**config.mk**
```make
export PLATFORM = ihp-sg13g2
export DESIGN_NAME = param_updown_counter
export DESIGN_NICKNAME = d
export VERILOG_FILES = /design/src/rtl/param_updown_counter.sv
export SDC_FILE = /design/constraint.sdc
export NUM_CORES = 1
export LEC_CHECK = 0
export BUFFER_PORTS_ARGS = -buffer_cell sg13g2_buf_2
export CAP_MARGIN = 20
export CORE_ASPECT_RATIO = 1.25
export CORE_MARGIN = 25
export CORE_UTILIZATION = 30
export CTS_CLUSTER_SIZE = 5
export DETAILED_ROUTE_END_ITERATION = 6
export SYNTH_ARGS = -nofsm -noshare
export SYNTH_HDL_FRONTEND = slang
export SYNTH_SLANG_ARGS = --single-unit
```
**constraint.sdc**
```tcl
create_clock -name clk -period 1.5 [get_ports clk]
set_clock_uncertainty 0.2 [all_clocks]
set_input_delay 0.3 -clock clk [delete_from_list [all_inputs] [get_ports clk]]
set_output_delay 0.3 -clock clk [all_outputs]
set_load 0.05 [all_outputs]
```
**src/rtl/param_updown_counter.sv**
```systemverilog
// rtl/param_updown_counter.sv - parametrised up/down counter with wrap, saturate and one-shot modes
// Optional Gray-coded count output enabled by PARAM_COUNTER_GRAY_OUT_EN.
module param_updown_counter #(
   parameter int unsigned      WIDTH     = 8,
   parameter logic [WIDTH-1:0] MAX_COUNT = {WIDTH{1'b1}},
   parameter logic [WIDTH-1:0] RESET_VAL = '0
) (
   input  logic             clk,
   input  logic             reset,
   input  logic             enable,
   input  logic             up,
   input  logic             load,
   input  logic [WIDTH-1:0] load_val,
   input  logic [1:0]       mode,
   input  logic             start,
   output logic [WIDTH-1:0] count,
   output logic             tc,
   output logic             ovf,
   output logic             busy,
   output logic             done
`ifdef PARAM_COUNTER_GRAY_OUT_EN
   ,
   output logic [WIDTH-1:0] count_gray
`endif
);

   typedef enum logic [1:0] {S_IDLE, S_RUN, S_DONE} state_t;

   localparam logic [1:0] MODE_WRAP    = 2'b00;
   localparam logic [1:0] MODE_SAT     = 2'b01;
   localparam logic [1:0] MODE_ONESHOT = 2'b10;

   state_t           r_state, w_nxt_state;
   logic [WIDTH-1:0] r_count, w_nxt_count;
   logic             r_tc, w_nxt_tc;
   logic             r_ovf, w_nxt_ovf;
   logic             r_busy, w_nxt_busy;
   logic             r_done, w_nxt_done;
   logic [WIDTH-1:0] w_target;
   logic [WIDTH-1:0] w_origin;
   logic [WIDTH-1:0] w_step;
   logic [WIDTH-1:0] w_load_sat;
   logic             w_term;

   // The terminal follows the live direction, so flipping up mid-run retargets at once.
   assign w_target   = up ? MAX_COUNT : '0;
   assign w_origin   = up ? '0 : MAX_COUNT;
   assign w_term     = (r_count == w_target);
   assign w_step     = up ? (r_count + WIDTH'(1)) : (r_count - WIDTH'(1));
   assign w_load_sat = (load_val > MAX_COUNT) ? MAX_COUNT : load_val;

   always_comb begin
      w_nxt_state = r_state;
      w_nxt_count = r_count;
      w_nxt_tc    = 1'b0;
      w_nxt_ovf   = r_ovf;
      w_nxt_busy  = r_busy;
      w_nxt_done  = 1'b0;
      if (load) begin
         w_nxt_count = w_load_sat;
         w_nxt_ovf   = 1'b0;
         w_nxt_state = S_IDLE;
         w_nxt_busy  = 1'b0;
      end else if (r_state != S_IDLE && mode != MODE_ONESHOT) begin
         // Leaving one-shot mid-run aborts silently and keeps the count.
         w_nxt_state = S_IDLE;
         w_nxt_busy  = 1'b0;
      end else begin
         case (mode)
            MODE_WRAP: begin
               if (enable) begin
                  if (w_term) begin
                     w_nxt_count = w_origin;
                     w_nxt_tc    = 1'b1;
                     w_nxt_ovf   = 1'b1;
                  end else begin
                     w_nxt_count = w_step;
                  end
               end
            end
            MODE_SAT: begin
               if (enable) begin
                  if (w_term) begin
                     w_nxt_tc  = 1'b1;
                     w_nxt_ovf = 1'b1;
                  end else begin
                     w_nxt_count = w_step;
                  end
               end
            end
            MODE_ONESHOT: begin
               case (r_state)
                  S_IDLE: begin
                     if (start) begin
                        w_nxt_state = S_RUN;
                        w_nxt_count = w_origin;
                        w_nxt_busy  = 1'b1;
                     end
                  end
                  S_RUN: begin
                     if (enable) begin
                        if (!w_term) begin
                           w_nxt_count = w_step;
                        end
                        if (w_term || w_step == w_target) begin
                           w_nxt_state = S_DONE;
                           w_nxt_busy  = 1'b0;
                           w_nxt_done  = 1'b1;
                           w_nxt_tc    = 1'b1;
                        end
                     end
                  end
                  default: begin
                     w_nxt_state = S_IDLE;
                  end
               endcase
            end
            default: begin
            end
         endcase
      end
   end

   always_ff @(posedge clk or posedge reset) begin
      if (reset) begin
         r_state <= S_IDLE;
         r_count <= RESET_VAL;
         r_tc    <= 1'b0;
         r_ovf   <= 1'b0;
         r_busy  <= 1'b0;
         r_done  <= 1'b0;
      end else begin
         r_state <= w_nxt_state;
         r_count <= w_nxt_count;
         r_tc    <= w_nxt_tc;
         r_ovf   <= w_nxt_ovf;
         r_busy  <= w_nxt_busy;
         r_done  <= w_nxt_done;
      end
   end

   assign count = r_count;
   assign tc    = r_tc;
   assign ovf   = r_ovf;
   assign busy  = r_busy;
   assign done  = r_done;

`ifdef PARAM_COUNTER_GRAY_OUT_EN
   logic [WIDTH-1:0] r_gray;

   always_ff @(posedge clk or posedge reset) begin
      if (reset) begin
         r_gray <= RESET_VAL ^ (RESET_VAL >> 1);
      end else begin
         r_gray <= w_nxt_count ^ (w_nxt_count >> 1);
      end
   end

   assign count_gray = r_gray;
`endif

endmodule
```
# Yosys cells after proc, flatten, opt, wreduce, memory -nomap -nowiden
# Cells that the tools add are included.
# totals
regBits	14
wordCells	79
output_inout_bits	12
input_bits	16
# op_classes
n_eq_ne	13
muxes	42
n_reduce_logical	16
addsub	2
# op_table
cell	count
2-to-1 mux 8 bit	10
one-hot mux 8 bit (3 select lines)	1
2-to-1 mux 1 bit	21
inequality test 4 bit (second input constant)	5
equality test 8 bit	2
one-hot mux 8 bit (2 select lines)	1
2-to-1 mux 2 bit	6
AND reduction 5 bit	2
adder 8 x 1 -> 8 bit (second input constant)	1
AND reduction 4 bit	2
nonzero test 2 bit	4
nonzero test 4 bit	2
subtractor 8 x 1 -> 8 bit (second input constant)	1
equality test 2 x 1 -> 1 bit (second input constant)	2
logical NOT 2 bit	2
inequality test 2 bit (second input constant)	2
one-hot mux 1 bit (2 select lines)	2
one-hot mux 2 bit (2 select lines)	1
inequality test 3 bit (second input constant)	1
nonzero test 3 bit	1
equality test 2 bit (second input constant)	1
OR reduction 2 bit	1
logical AND 1 bit	1
logical OR 1 bit	1

# Logic depth before layout (Yosys ltp)
# Gate-level depths: netlist of the first run.
# depth
word_depth	10
mapped_depth	8

# Worst setup path after synthesis of the first run
# OpenSTA, ideal clock, no wires.
# synth_path
kind	register to register
from	reg r_count[4], in the netlist count[4]
to	reg r_state[0]
period_less_slack_ps	1568
t_required_ps	1182
setup_slack_ps	-68
path_buffers	1
path_stages_with_launch	8
t_arrival_ps	1250
cell_sequence	dfrbpq_1 > buf_4 > and4_1 > a22oi_1 > xnor2_1 > mux2_2 > o21ai_1 > and3_1
# synth_via
elab_chain_cells	6
elab_cells_between_ends	8
classes_between	add/sub: 2; eq/ne: 3; mux: 1; reduce/logical: 2
# synth_lines
element	line_no	text
from (decl)	34	logic [WIDTH-1:0] r_count, w_nxt_count;
from (signal assigned)	134	r_count <= w_nxt_count;
subtractor 8 x 1 -> 8 bit / adder 8 x 1 -> 8 bit (equally long branches)	49	assign w_step = up ? (r_count + WIDTH'(1)) : (r_count - WIDTH'(1));
2-to-1 mux 8 bit	49	
equality test 8 bit	105	if (w_term || w_step == w_target) begin
logical OR 1 bit (*)	105	
inequality test 4 bit (no source line) (*)	n/a	
AND reduction 4 bit (no source line) (*)	n/a	
to (signal assigned)	133	r_state <= w_nxt_state;
to (decl)	33	state_t r_state, w_nxt_state;
# Mark *: on every way between the ends. The rest lies on a longest branch, timed or not.
# A chain may end at the register's enable or synchronous reset.

# Worst setup path in the final report of the first run
# layout_path
from	reg r_count[2], in the netlist count[2]
to	reg r_count[0], in the netlist count[0]
# layout_via
elab_chain_cells	7
elab_cells_between_ends	9
classes_between	eq/ne: 1; mux: 8
# layout_lines
element	line_no	text
equality test 8 bit (*)	48	assign w_term = (r_count == w_target);
2-to-1 mux 8 bit (2 in series)	n/a	
one-hot mux 8 bit (2 select lines)	n/a	
one-hot mux 8 bit (3 select lines) (*)	69	case (mode)
2-to-1 mux 8 bit (*)	64	end else if (r_state != S_IDLE && mode != MODE_ONESHOT) begin
2-to-1 mux 8 bit (*)	59	if (load) begin
# Mark *: on every way between the ends. The rest lies on a longest branch, timed or not. The select of a mux whose other input is x is not followed.

==> results of run 1 <==
where the power goes:
group | internal, mW | total [mW] | switching [mW]
registers | 0.545 | 0.581 | 0.0358
logic | 0.178 | 0.419 | 0.241
clock network | 0.0816 | 0.169 | 0.0867
cells by family after synthesis:
family / Yosys count
multiplexers: 3
AO/OA/AOI/OAI: 36
flip-flops: 14
AND/OR/NAND/NOR: 98
buffers and inverters: 22
XOR/XNOR: 3
layout make-up:
type	instances	area share [%]
Clock buffer	4	1.69
Timing Repair Buffer	83	24.5
Sequential cell	14	23.3
Inverter	9	1.69
Multi-Input combinational cell	140	48.9
state kept, by name, indices dropped and copies added (netlist names):
name and count:
count 8, r_state 2, busy 1, done 1, ovf 1, tc 1
worst paths after layout:
path | startpoint | to | slack (ps) | depth (start not counted)
worst max-delay path | count[2]$_DFFE_PP0P_ | count[0]$_DFFE_PP0P_ | 40 | 8
worst min-delay path | load_val[0] | count[0]$_DFFE_PP0P_ | 100 | 3
worst max register to register | count[2]$_DFFE_PP0P_ | count[0]$_DFFE_PP0P_ | 40 | 8
worst min register to register | ovf$_DFFE_PP0P_ | ovf$_DFFE_PP0P_ | 100 | 2
max in group asynchronous | reset | count[3]$_DFFE_PP0P_ | 620 | 3
min in group asynchronous | reset | r_state[1]$_DFFE_PP0P_ | 260 | 2
critical path, stage by stage (launching register included):
cell and delay (ps):
dfrbpq_1 240, and4_1 100, mux2_1 130, and2_2 100
o21ai_1 140, buf_2 150, buf_1 80, o21ai_1 60
a221oi_1 120
per-layer routing:
layer / global-route usage [%] / vias to the layer above / wire, um / share of wire [%]
Metal3: 5.99 / 25 / 2280 / 39
Metal2: 11.3 / 647 / 3560 / 60
Metal4: 0.0722 / 0 / 70 / 1.2
Metal1: - / 794 / - / -
Metal5: 0 / - / 0 / 0
through the flow:
step / util (%) / area, um^2
5_1_grt: 40.5 / 3010
4_1_cts: 39.0 / 2900
2_1_floorplan: - / 2380
3_5_place_dp: 38.1 / 2830
6_report: 40.5 / 3010
3_3_place_gp: 38.1 / 2830
timing repair:
action                     4_1_cts  5_1_grt
gates resized for setup          1       15
setup buffers                    2        4
setup endpoints to repair        1        9
hold buffers                     0        0
pin swaps                        0       14
cell usage in the layout (no fill, tap or decap), types with 6 or more instances in the layout:
| cell | count |
|---|---|
| nand2b_1 | 7 |
| nor2_1 | 10 |
| o21ai_1 | 18 |
| and3_1 | 7 |
| dfrbpq_1 | 6 |
| a22oi_1 | 9 |
| buf_2 | 36 |
| inv_1 | 8 |
| dfrbpq_2 | 8 |
| and2_1 | 6 |
| nand2_1 | 12 |
| nor3_1 | 10 |
| buf_1 | 42 |
| buf_4 | 6 |
| nand3_1 | 13 |
| or2_1 | 8 |
==> flow_metrics.py, run 1 <==
metrics = {
    "logic_synthesis": {
        "yosys_warnings": 1,
        "avgSynthCellArea_um2": 13.5,
        "synth_area_mm2": 0.00237,
        "synth_comb_area_leader": "simple AND/OR/NAND/NOR gates",
        "yosysSeqAreaShare_pct": 29.0,
        "synth_top_area_share_pct": 29.0,
        "synth_xor_area_share_pct": 1.84,
        "synth_compound_area_share_pct": 15.5,
        "synth-seq-cells": 14,
        "netlist_top_cells_area": "dfrbpq_1 (29%), o21ai_1 (6.9%), nand3_1 (5.0%)",
        "synth_fp_nets": 192,
        "synth_simple_gate_area_share_pct": 40.9,
        "synthMuxAreaShare_pct": 2.45,
        "synth_most_common_cell": "o21ai_1",
        "postSynth.topFlopCell": "dfrbpq_1",
        "synth_common_cells": "o21ai_1 (18), dfrbpq_1 (14), nand3_1 (13), nand2_1 (12)",
        "ys_types": 33,
        "synth_top_area_cell": "dfrbpq_1",
        "synth_cells": 176,
    },
    "power": {
        "p_leak_nw": 285,
        "cellPowerDensity_mw_per_mm2": 388,
        "p_total_mw": 1.17,
        "ir_drop_mv": 1.63,
    },
    "floorplanning": {
        "die-width_um": 129,
        "initial_core_util_pct": 31.8,
        "ios": 28,
        "fp-row-count": 25,
        "dieArea_mm2": 0.0193,
        "n_tap_cell": 0,
        "die_h_um": 149,
        "core_mm2": 0.00744,
    },
    "sta": {
        "setup_violations": 0,
        "finalSetupTns_ps": 0,
        "max_slew_margin_pct": 91.0,
        "clock.fmax_ghz": 0.683,
        "min_period_ps": 1460,
        "fin_ws_ps": 36.0,
        "drv_fanout": 0,
        "period_share_pct": 97.6,
        "drv_slew": 0,
        "finalHoldViolCount": 0,
        "rsz0062_at_grt": "yes",
        "whs_ps": 98.7,
        "worstMarginPinSlew_ps": 226,
    },
    "finish": {
        "fillers": 508,
        "drive_gt1_share_pct": 26.8,
        "nets": 267,
        "multiInputGateArea_mm2": 0.00147,
        "area_growth_pct": 27.2,
        "antenna_cells": 0,
        "regArea_um2": 700,
        "final_cells": 250,
    },
    "run_status": {
        "status": "completed",
    },
    "worst_setup_path": {
        "path_class": "register to register",
        "cp-start-kind": "register",
        "critPathCaptureType": "register",
        "path_max_fanout": 5,
        "crit_required_ps": 1350,
        "worstPathArrival_ps": 1310,
    },
    "routing": {
        "firstDrtPassIters": 4,
        "routed_wirelength_um": 5910,
        "drc_errors": 0,
        "via_count": 1466,
        "drtAntennaViolNets": 0,
        "wl_per_cell_um": 23.6,
        "via_per_inst": 5.86,
        "drt-initial-drc-count": 94,
    },
    "placement": {
        "gp_congestion": 0.470,
        "portBuffers": 27,
        "pre_cts_ws_ps": -151,
        "dp_cells": 241,
        "dp_hpwl_um": 4880,
    },
    "global_routing": {
        "grt_pass1_vias": 1437,
        "antenna_found_initial": 0,
        "track_usage_pct": 4.18,
        "grt_pass1_wl_um": 9130,
        "grt_max_degree": 9,
        "grt_overflow": 0,
    },
    "flow_run": {
        "maxCapViolations": 0,
    },
    "hold_path": {
        "min_path_type": "primary input to register",
    },
    "cts": {
        "clock_sinks": 14,
        "tritoncts": "built",
        "worstSkewPairLatency_ps": 180,
        "path_clk_slew_ps": 50,
        "clockBufferDepth": 2,
        "htreeDepth": 1,
        "root_buffer": "buf_4",
        "cts_buffers": 3,
    },
}
(Power assumes the default switching activity.)
==> run 2, diff against run 1 <==
--- a/config.mk
+++ b/config.mk
@@ -5,6 +5,7 @@
 export SDC_FILE = /design/constraint.sdc
 export NUM_CORES = 1
 export LEC_CHECK = 0
+export ABC_AREA = 1
 export BUFFER_PORTS_ARGS = -buffer_cell sg13g2_buf_2
 export CAP_MARGIN = 20
 export CORE_ASPECT_RATIO = 1.25
==> flow_metrics.py, run 2 <==
metrics = {
    "worst_setup_path": {
        "critPathCaptureType": "register",
        "worstPathArrival_ps": 1660,
        "rrSetupSlack_ps": -290,
        "cp-start-kind": "register",
        "crit_required_ps": 1370,
        "rr_endpoint": "busy$_DFFE_PP0P_",
        "path_class": "register to register",
        "cp-endpoint": "busy$_DFFE_PP0P_",
        "path_depth": 16,
        "crit_chain": "inv_4 > nand2_2 > a21oi_2 > nand2_2 > nand3_1 > nand2b_1 > xnor2_1 > nand2b_1 > nor2_2 > nand2_1 > nand2_1 > nand3_1 > nand3_1 > nand3_1 > nand2_1 > nand2_1",
        "critPathTopFamily": "simple AND/OR/NAND/NOR gates",
        "r2r-start": "count[1]$_DFFE_PP0P_",
        "path_max_fanout": 3,
        "critPathMaxStageDelay_ps": 200,
        "path_buf_inv": 1,
        "worstRegToRegCells": 16,
        "cp_slowest_cell": "dfrbpq_2",
        "startpoint": "count[1]$_DFFE_PP0P_",
    },
    "placement": {
        "dp_hpwl_um": 4540,
        "gp_congestion": 0.484,
        "portBuffers": 27,
    },
    "logic_synthesis": {
        "postSynth.topFlopCell": "dfrbpq_1",
        "synth-seq-cells": 14,
        "synth_top_area_cell": "dfrbpq_1",
        "synth_cells": 200,
        "yosys_warnings": 1,
        "netlist_top_cells_area": "dfrbpq_1 (29%), nand3_1 (11%), nand2_1 (10%)",
        "yosysSeqAreaShare_pct": 29.4,
        "ys_types": 25,
        "synth_most_common_cell": "nand2_1",
        "synth_area_mm2": 0.00233,
        "synth_fp_nets": 216,
        "synth_top_area_share_pct": 29.4,
        "synth_common_cells": "nand2_1 (32), inv_1 (27), nand3_1 (27), nor2_1 (22), o21ai_1 (22)",
        "avgSynthCellArea_um2": 11.7,
    },
    "finish": {
        "area_growth_pct": 49.1,
        "antenna_cells": 0,
        "largest_reg_flops": 8,
        "layout_commonest_cell": "buf_1",
        "layout_common_cells": "buf_1 (79), buf_2 (38), nand3_1 (27)",
        "fillers": 487,
        "nets": 337,
        "drive_gt1_share_pct": 26.9,
        "fin_util_pct": 47.0,
    },
    "power": {
        "cellPowerDensity_mw_per_mm2": 510,
        "ir_drop_mv": 3.85,
        "p_leak_nw": 260,
    },
    "sta": {
        "worstMarginPinSlew_ps": 205,
        "rsz0062_at_grt": "yes",
        "drv_slew": 0,
        "clock.fmax_ghz": 0.558,
        "max_slew_margin_pct": 91.8,
        "setup_violations": 14,
        "period_share_pct": 120,
        "whs_ps": 96.8,
        "drv_fanout": 0,
        "fin_ws_ps": -293,
        "min_period_ps": 1790,
        "finalHoldViolCount": 0,
    },
    "global_routing": {
        "grt_max_degree": 9,
        "grt_pass1_wl_um": 9690,
        "track_usage_pct": 4.48,
        "grt_overflow": 0,
        "grt_pass1_vias": 1680,
        "antenna_found_initial": 0,
    },
    "routing": {
        "wl_metal2_um": 3600,
        "drt-initial-drc-count": 102,
        "firstDrtPassIters": 4,
        "route.metal4.wl_um": 388,
        "via_per_inst": 5.31,
        "wl_per_cell_um": 19.6,
        "routed_wirelength_um": 6290,
        "via_count": 1698,
        "drtAntennaViolNets": 0,
        "drc_errors": 0,
        "wl_metal3_um": 2300,
        "highest_layer": "Metal4",
    },
    "floorplanning": {
        "initial_core_util_pct": 31.5,
        "die-width_um": 129,
        "die_h_um": 149,
        "dieArea_mm2": 0.0191,
        "core_mm2": 0.00739,
        "fp-row-count": 25,
        "n_tap_cell": 0,
        "ios": 28,
    },
    "cts": {
        "worstSkewPairLatency_ps": 180,
        "root_buffer": "buf_4",
        "cts_buffers": 3,
        "htreeDepth": 1,
        "clockBufferDepth": 2,
        "tritoncts": "built",
        "path_clk_slew_ps": 50,
        "clock_sinks": 14,
    },
    "flow_run": {
        "maxCapViolations": 0,
    },
    "hold_path": {
        "min_path_type": "register to register",
    },
    "run_status": {
        "violations": "negative setup slack",
        "status": "complete, but fails checks",
    },
}
run 2: changes by cell type after synthesis, sizes merged, moves of 5 or more:
cell   before  now
nor3       10    4
buf        13    5
or2         8    0
and2        7    0
and3        7    2
xnor2       2   11
a22oi       9    2
nand3      13   27
and4        5    0
nor2       10   24
nand2      13   34
nor4        9    1
inv         9   31
run 2: timing repair:
item / 4_1_cts / 5_1_grt
setup buffers: 34 / 10
pin swaps: 18 / 16
hold buffers: 0 / 0
endpoints found under the setup margin: 14 / 14
resized for setup: 27 / 13
run 2: area by class of cell:
| cell class | instances | area [um^2] | area share [%] |
|---|---|---|---|
| clock buffers | 4 | 50.8 | 1.46 |
| inverters | 31 | 198 | 5.69 |
| multi-input cells | 150 | 1450 | 41.6 |
| flip-flops and latches | 14 | 695 | 20.0 |
| repair buffers | 121 | 1090 | 31.2 |
run 2: stage by stage:
step / instances / setup TNS (ps) / power (mW) / area [um^2] / setup slack [ps]
after floorplan: 200 / -2140 / 1.14 / 2360 / -217
after global placement: 279 / -4600 / 1.41 / 2940 / -371
after detailed placement: 279 / -4610 / 1.41 / 2940 / -378
after CTS: 314 / -1150 / 1.71 / 3390 / -157
after global routing: 320 / -4020 / 1.90 / 3480 / -413
final: 320 / -2320 / 1.77 / 3480 / -293
run 2: worst reg2reg max path: stages, from the launching register on:
cell	delay [ps]
dfrbpq_2	200
inv_4	30
nand2_2	50
a21oi_2	90
nand2_2	70
nand3_1	60
nand2b_1	120
xnor2_1	160
nand2b_1	140
nor2_2	70
nand2_1	50
nand2_1	40
nand3_1	120
nand3_1	100
nand3_1	90
nand2_1	50
nand2_1	40
run 2: cell families (layout without fill, tap and decap cells):
kind of cell              Yosys count  in the layout  share of synthesized area (%)
buffers and inverters              36            156                           11.4
AOI/OAI and AO/OA                  31             31                           12.7
DFF                                14             14                           29.4
xor gates and xnor gates           12             12                           7.47
and+or+nand+nor                   107            107                           39.0
run 2: per-layer routing:
layer,global-route usage (%),vias to the layer above
Metal1,-,899
Metal2,11.9,737
Metal3,6.23,62
Metal4,0.435,0
Metal5,0,-
run 2: power by group:
part / internal (mW) / switching [mW] / total (mW)
Combinational: 0.419 / 0.555 / 0.974
Sequential: 0.598 / 0.0375 / 0.636
Clock: 0.0814 / 0.0801 / 0.162
run 2: worst min path at each step:
stage,start,endpoint,slack (ps),cells after the start
finish,ovf$_DFFE_PP0P_,ovf$_DFFE_PP0P_,100,2
global route,busy$_DFFE_PP0P_,busy$_DFFE_PP0P_,120,2
CTS,ovf$_DFFE_PP0P_,ovf$_DFFE_PP0P_,100,2
detailed placement,ovf$_DFFE_PP0P_,ovf$_DFFE_PP0P_,90,2
global placement,busy$_DFFE_PP0P_,busy$_DFFE_PP0P_,80,2
floorplan,r_state[0]$_DFFE_PP0P_,busy$_DFFE_PP0P_,140,3
